File: src/rtl/sys_arr_pkg.sv
// Shared systolic-array parameters and types.
// Row type and fill-count width used by the output collector.
package sys_arr_pkg;

    localparam int unsigned N          = 4;
    localparam int unsigned DW         = 16;
    localparam int unsigned COLLECT_IW = $clog2(N);
    localparam int unsigned COLLECT_CW = $clog2(N) + 1;

    typedef logic [N*DW-1:0] sysarr_row_t;
    typedef logic [DW-1:0]   sysarr_elem_t;

endpackage

File: src/rtl/sysarr_out_collector.sv
// Output-side deserializer: assembles N serial result elements into one row, double-buffered.
// Optional sticky drop flag enabled by defining SYSARR_COLLECT_OVF_EN.
module sysarr_out_collector
    import sys_arr_pkg::*;
(
    input  logic                  clk,
    input  logic                  nRST,
    input  logic                  in_valid,
    input  logic [DW-1:0]         in_data,
    output logic                  in_ready,
    output logic                  out_valid,
    input  logic                  out_ready,
    output sysarr_row_t           out_data,
`ifdef SYSARR_COLLECT_OVF_EN
    output logic                  overflow,
    input  logic                  ovf_clr,
`endif
    output logic [COLLECT_CW-1:0] fill_cnt
);

    sysarr_elem_t          mem_q [2][N];
    sysarr_elem_t          mem_d [2][N];
    logic [1:0]            bank_full_q, bank_full_d;
    logic                  wr_bank_q, wr_bank_d;
    logic                  rd_bank_q, rd_bank_d;
    logic [COLLECT_IW-1:0] wr_idx_q, wr_idx_d;
    logic                  accept;
    logic                  drain;

    // Accept and drain are judged on registered bank_full only, so an element
    // aimed at a bank that is draining this same cycle is still dropped.
    always_comb begin
        mem_d       = mem_q;
        bank_full_d = bank_full_q;
        wr_bank_d   = wr_bank_q;
        rd_bank_d   = rd_bank_q;
        wr_idx_d    = wr_idx_q;
        accept      = in_valid && !bank_full_q[wr_bank_q];
        drain       = bank_full_q[rd_bank_q] && out_ready;

        if (accept) begin
            mem_d[wr_bank_q][wr_idx_q] = in_data;
            if (wr_idx_q == COLLECT_IW'(N - 1)) begin
                wr_idx_d               = '0;
                bank_full_d[wr_bank_q] = 1'b1;
                wr_bank_d              = ~wr_bank_q;
            end else begin
                wr_idx_d = wr_idx_q + COLLECT_IW'(1);
            end
        end

        if (drain) begin
            bank_full_d[rd_bank_q] = 1'b0;
            rd_bank_d              = ~rd_bank_q;
        end
    end

    always_ff @(posedge clk or negedge nRST) begin
        if (!nRST) begin
            for (int unsigned b = 0; b < 2; b++) begin
                for (int unsigned i = 0; i < N; i++) begin
                    mem_q[b][i] <= '0;
                end
            end
            bank_full_q <= '0;
            wr_bank_q   <= 1'b0;
            rd_bank_q   <= 1'b0;
            wr_idx_q    <= '0;
        end else begin
            mem_q       <= mem_d;
            bank_full_q <= bank_full_d;
            wr_bank_q   <= wr_bank_d;
            rd_bank_q   <= rd_bank_d;
            wr_idx_q    <= wr_idx_d;
        end
    end

`ifdef SYSARR_COLLECT_OVF_EN
    logic overflow_q, overflow_d;

    // A drop in the same cycle as a clear leaves the flag set.
    always_comb begin
        overflow_d = overflow_q;
        if (ovf_clr) begin
            overflow_d = 1'b0;
        end
        if (in_valid && bank_full_q[wr_bank_q]) begin
            overflow_d = 1'b1;
        end
    end

    always_ff @(posedge clk or negedge nRST) begin
        if (!nRST) begin
            overflow_q <= 1'b0;
        end else begin
            overflow_q <= overflow_d;
        end
    end

    assign overflow = overflow_q;
`endif

    // Element 0 sits at the MSBs of the row.
    always_comb begin
        out_data = '0;
        for (int unsigned i = 0; i < N; i++) begin
            out_data[(N-1-i)*DW +: DW] = mem_q[rd_bank_q][i];
        end
    end

    assign out_valid = bank_full_q[rd_bank_q];
    assign in_ready  = !bank_full_q[wr_bank_q];
    assign fill_cnt  = {1'b0, wr_idx_q};

endmodule

File: config.mk
export PLATFORM = asap7
export DESIGN_NAME = sysarr_out_collector
export DESIGN_NICKNAME = d
export VERILOG_FILES = /design/src/rtl/sys_arr_pkg.sv /design/src/rtl/sysarr_out_collector.sv
export SDC_FILE = /design/constraint.sdc
export NUM_CORES = 1
export LEC_CHECK = 0
export BUFFER_PORTS_ARGS = -buffer_cell BUFx2_ASAP7_75t_R
export CORE_ASPECT_RATIO = 0.7
export CORE_MARGIN = 2
export CORE_UTILIZATION = 45
export CORNER = BC
export DETAILED_ROUTE_END_ITERATION = 8
export GPL_ROUTABILITY_DRIVEN = 1
export PLACE_DENSITY = 0.78
export SLEW_MARGIN = 20
export SYNTH_ARGS = -nofsm -noshare
export SYNTH_HDL_FRONTEND = slang
export SYNTH_SLANG_ARGS = --single-unit
File: constraint.sdc
# times in ps, capacitances in fF
create_clock -name clk -period 370 [get_ports clk]
set_input_delay 0 -clock clk [delete_from_list [all_inputs] [get_ports clk]]
set_output_delay 0 -clock clk [all_outputs]
set_load 1 [all_outputs]
==> results of run 1 <==
worst max-delay path, stage by stage, from the launching register on:
cell and delay [ps]:
DFFASRHQNx1 71, OR5x1 86, BUFx3 42, NAND2x1 13, OA21x2 16, BUFx2 13
per-layer routing:
| layer | vias up | routed length (um) | global-route usage [%] |
|---|---|---|---|
| M7 | - | 0 | 0 |
| M6 | 0 | 0 | 0 |
| M5 | 0 | 42 | 1.217 |
| M4 | 61 | 252 | 3.184 |
| M3 | 451 | 1014 | 14.39 |
| M2 | 3763 | 770 | 17.18 |
| M1 | 2458 | - | - |
how the worst max path moves through the flow:
stage          startpoint            to  slack [ps]  depth (start not counted)
2_1_floorplan   wr_bank_q     mem_q[77]         199                          7
3_3_place_gp    wr_bank_q     mem_q[39]         132                          4
3_5_place_dp    wr_bank_q     mem_q[40]         128                          4
4_1_cts         wr_bank_q     mem_q[38]         114                          5
5_1_grt         rd_bank_q  out_data[53]          96                          4
6_report        wr_bank_q     mem_q[38]         106                          5
synth_stat cells (3+ instances only):
master / n
NOR2x1: 63
BUFx3: 12
BUFx2: 22
BUFx6f: 9
DFFASRHQNx1: 134
AND5x2: 3
OA21x2: 67
INVx1: 20
AOI21x1: 50
AO21x2: 10
INVx3: 3
AO21x1: 69
NAND2x1: 69
AND2x2: 64
cell families after synthesis:
logic type,share of synthesized area [%]
AO/OA/AOI/OAI,21.00
other,0.09137
XOR/XNOR,0.1675
flip-flops,53.05
buffers and inverters,5.863
AND/OR/NAND/NOR,19.83
through the flow:
step	worst slack (ps)	area (um2)	hold WS (ps)	total power [mW]	utilization, %
2_1_floorplan	199.4	101.6	-16.90	2.302	-
3_3_place_gp	132.1	106.9	19.66	2.620	51.89
3_5_place_dp	127.7	106.9	16.88	2.636	51.89
4_1_cts	113.8	118.7	0.3629	3.266	57.63
5_1_grt	95.62	118.7	0.2338	3.374	57.66
6_report	105.9	118.7	0.9954	3.249	57.66
layout make-up:
cell class,instances,share of cell area [%]
Tap cell,88,2.161
Clock buffer,25,3.905
Inverter,24,0.9823
Tie cell,135,4.973
Clock inverter,6,0.3929
Sequential cell,134,42.78
Timing Repair Buffer,188,11.75
Multi-Input combinational cell,408,33.05
report_power, final:
| group | total [mW] | switching [mW] | internal (mW) | leakage (nW) |
|---|---|---|---|---|
| Combinational | 1.50 | 0.655 | 0.845 | 37.3 |
| Sequential | 1.18 | 0.225 | 0.953 | 16.0 |
| Clock | 0.571 | 0.219 | 0.352 | 4.65 |
flip-flops by register name, indices dropped and copies added, names as in the netlist:
signal / flops
wr_idx_q: 2
bank_full_q: 2
mem_q: 128
rd_bank_q: 1
wr_bank_q: 1
cells in the final DEF, fill, tap and decap left out, types with 3 or more instances in the layout:
master / instances
DFFASRHQNx1: 134
AO21x2: 10
INVx3: 7
NOR2x1: 63
BUFx10: 16
AND5x2: 3
NAND2x1: 69
BUFx3: 7
AND2x2: 64
OA21x2: 67
TIEHIx1: 134
BUFx12: 3
AOI21x1: 50
BUFx2: 182
INVx1: 19
AO21x1: 69
what timing repair did:
item                                   CTS  global route
setup buffers                            0             0
endpoints found under the hold margin  176             3
resized for setup                        0             0
hold buffers                            92             1
setup endpoints to repair                0             0
==> flow_summary.yaml, run 1 <==
outcome:
  status: "finished, final reports clean"
yosys:
  yosys-top-cells-area: "DFFASRHQNx1 53%, OA21x2 7.1%, AO21x1 6.3%"
  yosysTopAreaCellShare_pct: 53.05
  syn_inst: 614
  synth_ff_type: "DFFASRHQNx1"
  ys_seq_area_share_pct: 53.05
  synth-seq-cells: 134
  synth_cell_type_count: 28
  synth_top_cell_by_area: "DFFASRHQNx1"
  syn-cell-area_um2: 95.75
  avgSynthCellArea_um2: 0.1559
  ys_async_sr_fraction_pct: 100.0
  yosys_warnings: 1
die:
  die_y_um: 16.20
  io_pins: 89
  start_util_pct: 46.50
  die-area_um2: 347.3
  row_count: 44
  die_width_um: 21.43
  core-area_um2: 205.9
power:
  cellPowerDensity_mw_per_mm2: 27360
  leakagePower_nw: 57.94
  irDropWorstVdd_uv: 8826
sta:
  max_freq_mhz: 3787
  rsz0062_at_grt: "no"
  slew_headroom_pct: 44.45
  setup_violations: 0
  period_needed_ps: 264.1
  fin_skew_ps: 5.127
  hold_violations: 0
  finalCritPeriodShare_pct: 71.37
  finalSetupTns_ps: 0
  slew_violations: 0
  worstMarginPinSlew_ps: 177.8
final_layout:
  regArea_um2: 50.80
  syn_to_final_growth_pct: 24.01
  layout.cells.non_filler: 1008
  multi_input_area_um2: 39.25
  num_antenna_cells: 0
  drive_above_1_share_pct: 40.33
  nets: 928
  fill_cells: 1059
critical_path:
  r2r_cells: 5
  start_kind: "register"
  crit_fanout: 18
  crit_path_end_kind: "register"
  r2r_slack_ps: 106
  timing.rr.end: "mem_q[38]"
  crit_type: "register to register"
  arrival_ps: 311
  reg2reg_from: "wr_bank_q"
  required_ps: 417
cts:
  clock_path_buffers: 2
  cts.clk_slew.worst_paths_ps: 11
  htree_levels: 4
  cts_tree: "built"
  cts.sinks: 134
  cts_made_buffers: 17
  worstSkewPairLatency_ps: 63
  clock-root-buffer: "BUFx4"
drt:
  via_count: 6733
  drtIter0Drc: 164
  drt_first_pass_iters: 4
  vias_per_cell: 6.680
  drcViolationCount: 0
  routed_wl_mm: 2.079
  detail-route-antenna-nets: 0
  wl_per_cell_um: 2.063
grt:
  overflow: 0
  grt_usage_pct: 7.363
  grt_pass1_wl_mm: 3.282
  grt_max_degree: 85
  first_global_vias: 6031
place:
  gp_congestion: 0.5530
  dp_hpwl_mm: 1.360
  dpl.cell_count: 884
  port_buffers: 87
min_path:
  min_path_type: "input port to async pin"
job:
  maxCapViolCount: 0
Note: power is estimated with default switching activity, not from simulation.
==> inputs of run 2 (changes only) <==
--- a/config.mk
+++ b/config.mk
@@ -5,6 +5,7 @@
 export SDC_FILE = /design/constraint.sdc
 export NUM_CORES = 1
 export LEC_CHECK = 0
+export ABC_AREA = 1
 export BUFFER_PORTS_ARGS = -buffer_cell BUFx2_ASAP7_75t_R
 export CORE_ASPECT_RATIO = 0.7
 export CORE_MARGIN = 2
@@ -12,7 +13,7 @@
 export CORNER = BC
 export DETAILED_ROUTE_END_ITERATION = 8
 export GPL_ROUTABILITY_DRIVEN = 1
-export PLACE_DENSITY = 0.78
+export PLACE_DENSITY = 0.77
 export SLEW_MARGIN = 20
 export SYNTH_ARGS = -nofsm -noshare
 export SYNTH_HDL_FRONTEND = slang
==> constraint.sdc (replaced) <==
# times in ps, capacitances in fF
create_clock -name clk -period 250 [get_ports clk]
set_input_delay 0 -clock clk [delete_from_list [all_inputs] [get_ports clk]]
set_output_delay 0 -clock clk [all_outputs]
set_load 1 [all_outputs]
==> flow_summary.yaml, run 2 <==
critical_path:
  slowest_delay_ps: 73
  worst_path_max_delay_cell: "DFFASRHQNx1"
  worst-path-stages: 4
  crit_family: "flip-flops"
  r2r_cells: 5
  start_kind: "register"
  required_ps: 250
  crit_buf_inv: 2
  arrival_ps: 245
  crit_path_cell_trace: "BUFx6f, NOR2x1, AO21x1, BUFx2"
  crit_fanout: 40
  crit_path_end_kind: "output pin"
  crit_type: "register to output pin"
die:
  core-area_um2: 275.9
  start_util_pct: 46.23
  die-area_um2: 436.2
  row_count: 51
  die_width_um: 24.12
  die_y_um: 18.09
  io_pins: 89
final_layout:
  final_common_cell: "BUFx2"
  fill_cells: 1372
  num_antenna_cells: 0
  syn_to_final_growth_pct: 16.25
  largest_reg_flops: 128
  fin_area_um2: 148.2
  layout.cells.non_filler: 1279
  nets: 1184
  reg_top3: "mem_q: 128 flops, bank_full_q: 2 flops, wr_idx_q: 2 flops"
  regMostFlops: "mem_q"
  layout_common_cells: "168 x BUFx2, 134 x INVx1, 134 x DFFASRHQNx1, 134 x TIEHIx1, 131 x NOR2x1"
  drive_above_1_share_pct: 20.82
outcome:
  status: "finished, final reports clean"
drt:
  drcViolationCount: 0
  m4_length_um: 364
  drt_first_pass_iters: 4
  detail-route-antenna-nets: 0
  via_count: 8656
  drt-m2-wl_mm: 1.000
  routed_wl_mm: 2.758
  vias_per_cell: 6.768
  drtIter0Drc: 235
  wl_per_cell_um: 2.156
  dr_wl_m3_mm: 1.341
sta:
  worst_hold_slack_ps: 0.1079
  setup_violations: 0
  rsz0062_at_grt: "no"
  max_freq_mhz: 4075
  finalSetupTns_ps: 0
  fin_skew_ps: 4.194
  finalCritPeriodShare_pct: 98.16
  slew_headroom_pct: 38.48
  hold_violations: 0
  worstMarginPinSlew_ps: 196.9
  period_needed_ps: 245.4
  slew_violations: 0
min_path:
  min_path_type: "input port to async pin"
yosys:
  yosys_warnings: 1
  syn_inst: 905
  synth_comb_area_leader: "simple AND/OR/NAND/NOR gates"
  yosys-top-cells-count: "134 x DFFASRHQNx1, 134 x INVx1, 131 x NOR2x1"
  yosys.area_share.simple_pct: 31.19
  synth_ff_type: "DFFASRHQNx1"
  yosysTopAreaCellShare_pct: 39.83
  synthAdderAreaFrac_pct: 0
  ys_seq_area_share_pct: 39.83
  synth_cell_type_count: 26
  ys_async_sr_fraction_pct: 100.0
  syn-cell-area_um2: 127.5
  synth_xor_area_share_pct: 0.1258
  synth_compound_area_share_pct: 16.69
  yosys-top-cells-area: "DFFASRHQNx1 40%, NOR2x1 9.0%, NAND3x1 8.0%"
  synth-seq-cells: 134
  synth_top_cell_by_area: "DFFASRHQNx1"
  avgSynthCellArea_um2: 0.1409
cts:
  worstSkewPairLatency_ps: 63
  cts.sinks: 134
  clock-root-buffer: "BUFx4"
  ctsResizeCount: 0
  cts_made_buffers: 17
  cts_tree: "built"
  clock_path_buffers: 2
  cts.clk_slew.worst_paths_ps: 12
  htree_levels: 4
power:
  p_sw_mw: 2.518
  leakagePower_nw: 65.91
  cellPowerDensity_mw_per_mm2: 37930
  p_int_mw: 3.104
  pwr-share-seq_pct: 29.2
  p_comb_share_pct: 54.5
  clkPwrFrac_pct: 16.3
  power_mw: 5.623
  irDropWorstVdd_uv: 12700
  netSwitchingFraction_pct: 44.79
place:
  gp_congestion: 0.5495
  port_buffers: 87
  placed_cell_area_um2: 136.9
  dp_hpwl_mm: 1.824
  dpl.cell_count: 1168
grt:
  grt_usage_pct: 7.749
  overflow: 0
  first_global_vias: 7692
  grt_max_degree: 66
  grt_pass1_wl_mm: 4.306
job:
  maxCapViolCount: 0
==> run 2: changes by cell type after synthesis, moves of 5 or more <==
cell     delta
AND2x2     -61
NOR3x1     +64
OA21x2     -67
INVx1     +114
BUFx2      +16
NOR2x1     +68
BUFx4f      +8
NAND3x1    +64
BUFx6f      +5
OAI21x1    +64
AOI21x1    +17
AO21x2     -10
BUFx3       +6
==> run 2: worst paths after layout <==
| path | start | end | slack [ps] |
|---|---|---|---|
| setup reg to reg | wr_bank_q | mem_q[103] | 12 |
| setup / recovery | rd_bank_q | out_data[4] | 5 |
| hold / removal | nRST | mem_q[82] | 0.1 |
| min in group clk | in_data[15] | mem_q[31] | 7 |
| hold reg to reg | mem_q[125] | mem_q[125] | 44 |
| max in group asynchronous | nRST | mem_q[63] | 201 |
==> run 2: what timing repair did <==
action,CTS,global route
setup buffers,0,0
hold buffers,78,1
endpoints found under the hold margin,173,1
==> run 2: per-stage QoR <==
stage / worst slack [ps] / utilization [%]
final: 4.604 / 53.74
after global routing: 4.722 / 53.74
after CTS: 15.24 / 53.71
after detailed placement: 46.82 / 49.64
after global placement: 52.35 / 49.64
after floorplan: 82.97 / -
==> run 2: kinds of logic (layout without fill, tap and decap cells) <==
logic type	count (synthesis)	count (layout)
AO/OA/AOI/OAI	199	199
XOR/XNOR	1	1
buffers and inverters	228	367
flip-flops	134	134
other	2	135
AND/OR/NAND/NOR	341	341
==> run 2: cell type report <==
class	count	area, um2	share of cell area, %
well taps	102	2.974	2.006
clock buffers	28	5.220	3.521
tie cells	135	5.905	3.983
flip-flops and latches	134	50.80	34.26
clock inverters	4	0.3353	0.2262
repair buffers	193	15.35	10.36
inverters	142	6.444	4.347
multi-input cells	541	61.22	41.30
==> run 2: tightest hold or removal path: cells and delay by family <==
family	cells	cell delay, ps
buffers and inverters	6	83
==> run 2: layer usage <==
metal  vias up  part of all wire [%]  global-route usage, %
M7           -                     0                      0
M6           0                     0                      0
M5           0                   1.8                  1.384
M4          62                    13                  2.408
M3         602                    49                  15.19
M2        4785                    36                  18.83
M1        3207                     -                      -
==> run 2: power by group through the flow <==
stage,clock network [mW],registers [mW],logic (mW)
CTS,0.920,1.64,3.10
finish,0.916,1.64,3.07
global route,0.947,1.66,3.24
global placement,0,1.65,3.03
detailed placement,0,1.66,3.06
floorplan,0,1.60,2.64
==> inputs of run 3 (changes only) <==
--- a/config.mk
+++ b/config.mk
@@ -14,6 +14,7 @@
 export DETAILED_ROUTE_END_ITERATION = 8
 export GPL_ROUTABILITY_DRIVEN = 1
 export PLACE_DENSITY = 0.77
+export REMOVE_ABC_BUFFERS = 1
 export SLEW_MARGIN = 20
 export SYNTH_ARGS = -nofsm -noshare
 export SYNTH_HDL_FRONTEND = slang
==> flow_summary.yaml, run 3 (synthesized netlist as in run 2, its figures left out) <==
grt:
  grt_max_degree: 48
  first_global_vias: 7802
  grt_usage_pct: 7.719
  grt_pass1_wl_mm: 4.297
  overflow: 0
cts:
  cts.clk_slew.worst_paths_ps: 12
  cts_made_buffers: 17
  worstSkewPairLatency_ps: 63
  ctsResizeCount: 0
  htree_levels: 4
  clock_path_buffers: 2
  clock-root-buffer: "BUFx4"
  cts.sinks: 134
  cts_hold_buf: 80
  cts_tree: "built"
  cts_setup_buffers: 0
critical_path:
  endpoint: "out_data[18]"
  crit_path_end_kind: "output pin"
  r2r_cells: 4
  crit_type: "register to output pin"
  reg2reg_from: "wr_idx_q[0]"
  required_ps: 250
  startpoint: "rd_bank_q"
  start_kind: "register"
  r2r_slack_ps: 32
  timing.rr.end: "mem_q[95]"
  arrival_ps: 230
  slowest_delay_ps: 43
  worst_path_max_delay_cell: "DFFASRHQNx1"
  crit_path_cell_trace: "BUFx3, BUFx6f, NOR2x1, AO21x1, BUFx2"
  crit_fanout: 37
drt:
  drtIter0Drc: 164
  detail-route-antenna-nets: 0
  via_count: 8621
  routed_wl_mm: 2.744
  vias_per_cell: 6.740
  drt_first_pass_iters: 4
  wl_per_cell_um: 2.145
  routed.top_layer: "M5"
  dr_wl_m3_mm: 1.343
  drcViolationCount: 0
  m4_length_um: 345
  drt-m2-wl_mm: 1.006
place:
  dp_slack_ps: 43.09
  dp_hpwl_mm: 1.773
  placed_cell_area_um2: 136.9
  gp_congestion: 0.5430
  port_buffers: 87
power:
  p_int_mw: 3.109
  p_sw_mw: 2.551
  netSwitchingFraction_pct: 45.07
  pwr-share-seq_pct: 28.9
  clkPwrFrac_pct: 16.4
  power_mw: 5.660
  irDropWorstVdd_uv: 14600
  p_comb_share_pct: 54.7
  leakagePower_nw: 66.01
  cellPowerDensity_mw_per_mm2: 38160
die:
  core-area_um2: 275.9
  io_pins: 89
  die_y_um: 18.09
  die-area_um2: 436.2
  start_util_pct: 46.23
  die_width_um: 24.12
  row_count: 51
sta:
  rsz0062_at_grt: "no"
  hold_violations: 0
  setup_slack_ps: 20.47
  period_needed_ps: 229.5
  slew_violations: 0
  fin_skew_ps: 3.461
  setup_violations: 0
  finalCritPeriodShare_pct: 91.81
  slew_headroom_pct: 56.76
  max_freq_mhz: 4357
  worstMarginPinSlew_ps: 138.4
final_layout:
  fin_area_um2: 148.3
  final_util_pct: 53.77
  syn_to_final_growth_pct: 16.31
  reg_top3: "mem_q: 128 flops, bank_full_q: 2 flops, wr_idx_q: 2 flops"
  largest_reg_flops: 128
  nets: 1185
  regMostFlops: "mem_q"
  num_antenna_cells: 0
  final_common_cell: "BUFx2"
  drive_above_1_share_pct: 20.82
  layout_common_cells: "167 x BUFx2, 134 x INVx1, 134 x DFFASRHQNx1, 134 x TIEHIx1, 131 x NOR2x1"
min_path:
  worstHoldPathCells: 6
  min_path_type: "input port to register"
job:
  maxCapViolCount: 0
outcome:
  status: "finished, final reports clean"
-- run 3: changes by cell type in the layout (fill, tap and decap cells not counted) --
cell / previous run / this run
BUFx3: 13 / 14
BUFx12: 4 / 5
INVx4: 4 / 3
BUFx6f: 15 / 14
BUFx2: 168 / 167
INVx3: 7 / 8
-- run 3: per-stage QoR --
stage / hold slack (ps) / std cells / TNS [ps]
6_report: 3.746 / 1279 / 0
5_1_grt: 1.642 / 1279 / 0
3_3_place_gp: 14.10 / 1168 / 0
3_5_place_dp: 14.65 / 1168 / 0
4_1_cts: 1.474 / 1279 / 0
2_1_floorplan: -16.90 / 952 / -19540
-- run 3: worst min path at each step --
stage,start,end,slack [ps]
6_report,in_data[1],mem_q[1],4
5_1_grt,in_data[1],mem_q[1],2
3_3_place_gp,nRST,mem_q[43],14
4_1_cts,in_data[1],mem_q[1],1
3_5_place_dp,nRST,mem_q[43],15
2_1_floorplan,nRST,bank_full_q[0],-17
-- run 3: worst max-delay path, delay by kind of cell (launching register included) --
kind / cells / cell delay, ps
AO/OA/AOI/OAI: 1 / 19
AND/OR/NAND/NOR: 1 / 16
buffers and inverters: 3 / 70
flip-flops: 1 / 43
-- run 3: area by class of cell --
type,count,area [um2]
fill,1380,127.5
timing repair buffer,194,15.37
tie,135,5.905
sequential,134,50.80
clock inverter,4,0.3208
multi-input combinational,541,61.22
tap,102,2.974
inverter,142,6.444
clock buffer,27,5.307
-- run 3: layer usage --
| metal | vias to the layer above | track usage (%) |
|---|---|---|
| M7 | - | 0 |
| M6 | 0 | 0 |
| M5 | 0 | 1.246 |
| M4 | 60 | 2.601 |
| M3 | 571 | 15.06 |
| M2 | 4782 | 18.76 |
| M1 | 3208 | - |
-- run 3: power by group through the flow --
| stage | Sequential (mW) | Clock [mW] | Combinational (mW) |
|---|---|---|---|
| finish | 1.64 | 0.930 | 3.09 |
| global route | 1.65 | 0.964 | 3.27 |
| CTS | 1.63 | 0.934 | 3.13 |
| detailed placement | 1.65 | 0 | 3.09 |
| global placement | 1.64 | 0 | 3.05 |
| floorplan | 1.69 | 0 | 2.12 |
